## config.mk

```make
export PLATFORM = asap7
export DESIGN_NAME = sru_filter_config_ctrl
export DESIGN_NICKNAME = d
export VERILOG_FILES = /design/src/rtl/sru_pkg.sv /design/src/rtl/sru_hold_timer.sv /design/src/rtl/sru_filter_config_ctrl.sv
export SDC_FILE = /design/constraint.sdc
export NUM_CORES = 1
export LEC_CHECK = 0
export ABC_AREA = 1
export BUFFER_PORTS_ARGS = -buffer_cell BUFx2_ASAP7_75t_R
export CORE_ASPECT_RATIO = 0.5
export CORE_MARGIN = 3
export CORE_UTILIZATION = 50
export CORNER = TC
export DETAILED_ROUTE_END_ITERATION = 10
export GPL_ROUTABILITY_DRIVEN = 0
export HOLD_SLACK_MARGIN = 5.0
export PLACE_DENSITY_LB_ADDON = 0.12
export SLEW_MARGIN = 25
export SYNTH_ARGS = -nofsm -noshare
export SYNTH_HDL_FRONTEND = slang
export SYNTH_SLANG_ARGS = --single-unit
```

## constraint.sdc

```tcl
# times in ps, capacitances in fF
create_clock -name clk -period 304 [get_ports clk]
set_clock_uncertainty 15 [all_clocks]
set_input_delay 15.2 -clock clk [delete_from_list [all_inputs] [get_ports clk]]
set_output_delay 15.2 -clock clk [all_outputs]
set_load 1 [all_outputs]
```

## src/rtl/sru_pkg.sv

```systemverilog
// rtl/sru_pkg.sv - shared loader state encoding and beat indices for the filter config controller
package sru_pkg;

  typedef enum logic [1:0] {
    IDLE     = 2'd0,
    LD_CONST = 2'd1,
    LD_HOLD  = 2'd2,
    COMMIT   = 2'd3
  } ld_state_t;

  localparam int BEAT_EN    = 0;
  localparam int BEAT_CONST = 1;
  localparam int BEAT_HOLD  = 2;

  function automatic logic is_loading(input ld_state_t s);
    return (s != IDLE);
  endfunction

endpackage

```

## src/rtl/sru_hold_timer.sv

```systemverilog
// rtl/sru_hold_timer.sv - CFG_W down counter; a load of zero parks it so it never expires
module sru_hold_timer #(
  parameter int CFG_W = 16
) (
  input  logic             clk,
  input  logic             rst,
  input  logic             load,
  input  logic [CFG_W-1:0] load_val,
  input  logic             clear,
  output logic             expire
);

  logic [CFG_W-1:0] count;

  always_ff @(posedge clk) begin
    if (rst || clear) begin
      count <= '0;
    end else if (load) begin
      count <= load_val;
    end else if (count != '0) begin
      count <= count - 1'b1;
    end
  end

  // Expiry is the edge on which the last held cycle ends.
  assign expire = (count == CFG_W'(1));

endmodule

```

## src/rtl/sru_filter_config_ctrl.sv

```systemverilog
// rtl/sru_filter_config_ctrl.sv - 3-beat config loader committing enable/constant vectors to the filter bank
module sru_filter_config_ctrl
  import sru_pkg::*;
#(
  parameter int NUM_SIG = 8,
  parameter int CFG_W   = 16
) (
  input  logic               clk,
  input  logic               rst,
  input  logic               CfgValid,
  output logic               CfgReady,
  input  logic [CFG_W-1:0]   CfgWord,
  input  logic               Abort,
  output logic [NUM_SIG-1:0] FruEn,
  output logic [NUM_SIG-1:0] RegConst,
  output logic               Active,
  output logic               Busy,
  output logic               Done
);

  ld_state_t          state;
  logic [NUM_SIG-1:0] shadow_en;
  logic [NUM_SIG-1:0] shadow_const;
  logic [CFG_W-1:0]   shadow_hold;
  logic               expire;
  logic               commit_now;
  logic [CFG_W-1:0]   hold_val;

  assign commit_now = (state == COMMIT) && !Abort;
  // An all-zero mask is a release, so it must not arm a Done pulse.
  assign hold_val   = (shadow_en == '0) ? '0 : shadow_hold;

  sru_hold_timer #(.CFG_W(CFG_W)) u_hold_timer (
    .clk      (clk),
    .rst      (rst),
    .load     (commit_now),
    .load_val (hold_val),
    .clear    (Abort),
    .expire   (expire)
  );

  always_ff @(posedge clk) begin
    if (rst) begin
      state        <= IDLE;
      shadow_en    <= '0;
      shadow_const <= '0;
      shadow_hold  <= '0;
      FruEn        <= '0;
      RegConst     <= '0;
      Done         <= 1'b0;
    end else if (Abort) begin
      state        <= IDLE;
      shadow_en    <= '0;
      shadow_const <= '0;
      shadow_hold  <= '0;
      FruEn        <= '0;
      RegConst     <= '0;
      Done         <= 1'b0;
    end else begin
      Done <= 1'b0;
      if (expire && state != COMMIT) begin
        FruEn    <= '0;
        RegConst <= '0;
        Done     <= 1'b1;
      end
      case (state)
        IDLE: if (CfgValid) begin
          shadow_en <= CfgWord[NUM_SIG-1:0];
          state     <= LD_CONST;
        end
        LD_CONST: if (CfgValid) begin
          shadow_const <= CfgWord[NUM_SIG-1:0];
          state        <= LD_HOLD;
        end
        LD_HOLD: if (CfgValid) begin
          shadow_hold <= CfgWord;
          state       <= COMMIT;
        end
        COMMIT: begin
          FruEn    <= shadow_en;
          RegConst <= shadow_const;
          state    <= IDLE;
        end
        default: state <= IDLE;
      endcase
    end
  end

  assign CfgReady = (state != COMMIT);
  assign Busy     = is_loading(state);
  assign Active   = |FruEn;

endmodule
```

==> results.json, run 1 <==
{
  "crit_path_max_incr_delay_ps": 64,
  "hold-worst-slack_ps": 7.813,
  "maxUsedRoutingLayer": "M5",
  "fin_setup_tns_ps": 0,
  "antenna_diode_count": 0,
  "path_cells": "NAND2x1, NOR2x1, NAND2x1, NOR2x1, AO21x1, BUFx6f, AOI21x1",
  "worst_setup_path_start_kind": "flip-flop",
  "first_pass_grt_wire_length_mm": 1.683,
  "critical_path.n_buffers_inverters": 1,
  "die_h_um": 13.11,
  "detail_route.vias_per_cell": 6.564,
  "timing.critical_path.arrival_ps": 315,
  "flow.area_growth_from_synthesis_pct": 16.53,
  "worst_pin_slew_ps": 85.72,
  "finalNetCount": 528,
  "synth.yosys.seq_area_share_pct": 38.65,
  "number_of_optimization_iterations_in_the_first_detailed_route_pass": 4,
  "vdd_ir_drop_max_mv": 7.781,
  "ys_ff_latch": 67,
  "hpwlAfterDp_um": 788.3,
  "cts_made_buffers": 9,
  "postRouteWirelength_mm": 1.042,
  "report.final.setup_viol": 0,
  "required_time_of_the_worst_setup_path_ps": 338,
  "drt-wirelength-per-cell_um": 1.854,
  "hold_path_startpoint": "CfgWord[14]",
  "detailroute.via_count": 3689,
  "effective_utilization_at_floorplan_pct": 52.93,
  "drive_gt1_share_pct": 29.10,
  "rr_startpoint": "u_hold_timer.count[14]",
  "path_delay_family": "simple AND/OR/NAND/NOR gates",
  "tritoncts_clock_tree": "built",
  "start_point_of_the_critical_path": "u_hold_timer.count[14]",
  "die_x_um": 20.22,
  "post-cts-setup-buffer-count": 0,
  "htree_levels": 3,
  "wl_m2_um": 393,
  "post_synth.cell_area_avg_um2": 0.1184,
  "floorplan.core_area_um2": 95.50,
  "detailedRoute.firstIterationViolations": 64,
  "max_fanout_on_critical_path": 11,
  "detailroute.wirelength.m4_um": 109,
  "outcome": "complete, no violations",
  "final-max-slew-violation-count": 0,
  "io_count": 40,
  "hold_violations": 0,
  "layout_worst_path_cycle_share_pct": 92.47,
  "final_period_minus_worst_setup_slack_ps": 281.1,
  "min_path_type": "in -> reg",
  "power_per_cell_area_nw_per_um2": 21310,
  "route.m3.wl_um": 477,
  "cts.reportedPaths.clkPinSlew_ps": 21,
  "synth_fp_nets": 447,
  "syn-instance-count": 427,
  "route.detailed.drc": 0,
  "antenna_left": 0,
  "end_kind": "flip-flop",
  "rsz0062_at_grt": "false",
  "pin_count_of_the_biggest_net_entering_global_routing": 38,
  "critical_path.slowest_cell": "DFFHQNx1_ASAP7_75t_R",
  "gr-usage-all-layers_pct": 4.841,
  "max-cap-violations": 0,
  "cell_rows": 25,
  "synthesis.area_um2": 50.55,
  "leakagePower_nw": 52.76,
  "first_global_vias": 3511,
  "max_slew_margin_pct": 73.21,
  "yosys.cell_types.count": 24,
  "synth_warnings": 1,
  "overflow": 0,
  "cts-root-to-sink-buffers": 2,
  "buffer_ports.inserted": 39,
  "ctsRootBufferMaster": "BUFx4_ASAP7_75t_R",
  "worst_skew_pair.late_latency_ps": 61,
  "number_of_sinks_on_the_clock_net": 67,
  "dieArea_um2": 265.1,
  "critical_path_class": "reg -> reg",
  "maxClockFrequency_mhz": 3557
}
==> logic make-up after synthesis <==
logic type / count (synthesis) / share of synthesized area, %
AO/OA/AOI/OAI: 97 / 21.52
AND/OR/NAND/NOR: 160 / 29.16
buffers and inverters: 103 / 10.67
flip-flops: 67 / 38.65
==> layout make-up <==
cell class	count	area (um2)
sequential	67	19.54
fill	530	36.60
tap	50	1.458
inverter	84	3.718
clock buffer	14	1.545
clock inverter	1	0.07290
multi-input combinational	257	25.62
timing repair buffer	89	6.955
==> where the power goes <==
group	switching (W)	internal [W]
Clock	0.0000880	0.0000914
Sequential	0.0000311	0.000323
Combinational	0.000440	0.000282
Total	0.000559	0.000696
==> synth_stat cells, drive strengths merged <==
master	n	area share, %
NOR3	4	1.3
AND2	8	1.4
AO21	15	2.6
OA211	32	7.4
OR4	7	1.4
NAND2	98	17
INV	84	7.4
BUF	19	3.3
OA21	2	0.40
AND3	6	1.0
NAND3	2	0.63
AND4	4	0.81
NOR2	29	5.1
AOI22	1	0.29
DFFHQN	67	39
AOI21	38	8.8
OR3	1	0.17
OR5	1	0.23
OAI21	9	2.1
==> registers in the layout (all words and copies together) (netlist names) <==
signal and count:
shadow_hold 16, u_hold_timer.count 16, FruEn 8, RegConst 8
shadow_const 8, shadow_en 8, state 2, Done 1
==> metal layers <==
metal,global-route usage [%],up-vias
M1,-,1510
M3,8.806,168
M6,0,0
M7,0,-
M4,2.678,46
M2,10.15,1965
M5,2.054,0
==> final timing paths <==
kind	endpoint	slack (ps)	cells after the start
max	u_hold_timer.count[15]	23	7
min reg2reg	u_hold_timer.count[2]	53	3
min	shadow_hold[14]	8	4
max reg2reg	u_hold_timer.count[15]	23	7
==> placed cells by master, fill, tap and decap left out, drive strengths merged <==
master,count
BUF,103
NAND2,98
INV,85
DFFHQN,67
AOI21,38
OA211,32
NOR2,29
AO21,15
OAI21,9
AND2,8
OR4,7
AND3,6
AND4,4
NOR3,4
NAND3,2
OA21,2
OR3,1
OR5,1
AOI22,1
==> tightest hold or removal path: stages <==
cell and delay, ps:
BUFx2_ASAP7_75t_R 13, BUFx2_ASAP7_75t_R 16, OR4x1_ASAP7_75t_R 15, OA211x2_ASAP7_75t_R 23
==> metrics by stage <==
| step | power [W] | std cells | utilization, % | area, um2 | worst slack (ps) |
|---|---|---|---|---|---|
| final | 0.001255 | 562 | 61.68 | 58.90 | 22.88 |
| after floorplan | 0.0009656 | 427 | - | 50.55 | 15.68 |
| after CTS | 0.001258 | 561 | 61.60 | 58.83 | 25.56 |
| after global placement | 0.001069 | 521 | 58.00 | 55.39 | 29.39 |
| after detailed placement | 0.001079 | 521 | 58.00 | 55.39 | 23.57 |
| after global routing | 0.001305 | 562 | 61.68 | 58.90 | 12.12 |
==> repair_timing <==
action,4_1_cts,5_1_grt
endpoints found under the hold margin,37,1
hold buffers,25,1
gates resized for setup,0,0
(Power assumes the default switching activity.)
==> run 2: changes to the inputs <==
--- a/config.mk
+++ b/config.mk
@@ -11,3 +11,3 @@
 export CORE_MARGIN = 3
-export CORE_UTILIZATION = 50
+export CORE_UTILIZATION = 35
 export CORNER = TC
==> constraint.sdc (replaced) <==
# times in ps, capacitances in fF
create_clock -name clk -period 304 [get_ports clk]
set_clock_uncertainty 15 [all_clocks]
set_input_delay 45.6 -clock clk [delete_from_list [all_inputs] [get_ports clk]]
set_output_delay 45.6 -clock clk [all_outputs]
set_load 1 [all_outputs]
==> results.json, run 2 (synthesis gave the netlist of run 1 again) <==
{
  "outcome": "complete, no violations",
  "maxClockFrequency_mhz": 3484,
  "layout_worst_path_cycle_share_pct": 94.42,
  "mostFrequentLayoutCells": "NAND2x1_ASAP7_75t_R, INVx1_ASAP7_75t_R, DFFHQNx1_ASAP7_75t_R",
  "path_cells": "INVx1, OR3x1, OR5x1, BUFx2",
  "cts_made_buffers": 9,
  "die_x_um": 23.00,
  "first_pass_grt_wire_length_mm": 1.690,
  "worst_skew_pair.late_latency_ps": 62,
  "die_h_um": 14.50,
  "final_period_minus_worst_setup_slack_ps": 287.0,
  "number_of_sinks_on_the_clock_net": 67,
  "pin_count_of_the_biggest_net_entering_global_routing": 26,
  "number_of_optimization_iterations_in_the_first_detailed_route_pass": 4,
  "flow.area_growth_from_synthesis_pct": 13.84,
  "critical_path_class": "reg -> out",
  "drt-wirelength-per-cell_um": 1.945,
  "finalNonFillerCells": 548,
  "buffer_ports.inserted": 39,
  "leakagePower_nw": 51.30,
  "timing.critical_path.arrival_ps": 226,
  "vdd_ir_drop_max_mv": 5.800,
  "detailroute.via_count": 3446,
  "worst_pin_slew_ps": 87.93,
  "max_slew_margin_pct": 72.52,
  "wl_m2_um": 471,
  "crit_path_max_incr_delay_ps": 53,
  "overflow": 0,
  "numPlacedInstances": 531,
  "end_kind": "primary output",
  "cell_rows": 30,
  "worst-r2r-cell-count": 8,
  "floorplan.core_area_um2": 137.3,
  "io_count": 40,
  "post-cts-setup-buffer-count": 0,
  "detail_route.vias_per_cell": 6.288,
  "worst_setup_path_start_kind": "flip-flop",
  "detailedPlace.worstSlack_ps": 26.88,
  "critical_path.slowest_cell": "DFFHQNx1_ASAP7_75t_R",
  "postRouteWirelength_mm": 1.066,
  "drive_gt1_share_pct": 25.61,
  "resized_gates_after_cts": 0,
  "cts.reportedPaths.clkPinSlew_ps": 25,
  "dieArea_um2": 333.4,
  "htree_levels": 3,
  "route.detailed.drc": 0,
  "required_time_of_the_worst_setup_path_ps": 243,
  "min_path_type": "in -> reg",
  "final-max-slew-violation-count": 0,
  "top_flop_regs": "shadow_hold x16, u_hold_timer.count x16",
  "max_fanout_on_critical_path": 3,
  "finalNetCount": 503,
  "antenna_diode_count": 0,
  "hpwlAfterDp_um": 839.4,
  "detailroute.wirelength.m4_um": 90,
  "timing.hold.worst_path_depth": 3,
  "tritoncts_clock_tree": "built",
  "mostFrequentLayoutCell": "NAND2x1_ASAP7_75t_R",
  "antenna_left": 0,
  "ctsRootBufferMaster": "BUFx4_ASAP7_75t_R",
  "report.final.setup_viol": 0,
  "fin_setup_tns_ps": 0,
  "cts-root-to-sink-buffers": 2,
  "hold_violations": 0,
  "max-cap-violations": 0,
  "rsz0062_at_grt": "false",
  "worst_slack_ps": 16.97,
  "maxUsedRoutingLayer": "M5",
  "first_global_vias": 3297,
  "detailedRoute.firstIterationViolations": 87,
  "effective_utilization_at_floorplan_pct": 36.80,
  "route.m3.wl_um": 438,
  "power_per_cell_area_nw_per_um2": 21670,
  "gr-usage-all-layers_pct": 4.016
}
==> run 2: cell types whose count changed in the layout (fill, tap and decap cells not counted), sizes merged <==
cell  previous run  this run
BUF            103        78
INV             85        86
==> run 2: area by class of cell <==
cell class                      count  area (um2)
Multi-Input combinational cell    257       25.62
Clock inverter                      2      0.1750
Fill cell                         777       79.80
Sequential cell                    67       19.54
Inverter                           84       3.718
Timing Repair Buffer               64       5.074
Tap cell                           60       1.750
Clock buffer                       14       1.677
==> run 2: timing repair <==
item | 4_1_cts | 5_1_grt
setup endpoints to repair | 0 | 0
hold buffers | 1 | 0
endpoints found under the hold margin | 1 | 0
==> run 2: metal layers <==
layer | vias to the layer above | global-route usage [%]
M2 | 1823 | 9.159
M3 | 126 | 6.857
M1 | 1461 | -
M5 | 0 | 1.732
M6 | 0 | 0
M4 | 36 | 1.959
M7 | - | 0
==> run 2: worst paths after layout <==
path,from,endpoint,slack (ps)
hold reg to reg,shadow_hold[0],u_hold_timer.count[0],51
setup reg to reg,u_hold_timer.count[6],RegConst[0],21
setup / recovery,FruEn[2],Active,17
hold / removal,CfgWord[15],shadow_hold[15],19
==> run 2: through the flow <==
step	hold slack, ps	instance area (um2)	total power [W]	util [%]
floorplan	50.11	50.55	0.0009656	-
detailed placement	52.83	55.62	0.001066	40.50
finish	19.46	57.55	0.001247	41.90
global route	16.39	57.55	0.001308	41.90
CTS	17.27	57.55	0.001259	41.90
global placement	52.34	55.62	0.001067	40.50
==> run 2: critical path: cells and delay by family (launching register included) <==
kind | cells | cell delay (ps)
simple gates | 2 | 73
flops | 1 | 53
buf+inv | 2 | 38
==> run 2: report_power, final <==
part | switching (W) | internal [W]
clock | 0.0000949 | 0.000104
combinational | 0.000430 | 0.000262
sequential | 0.0000345 | 0.000322
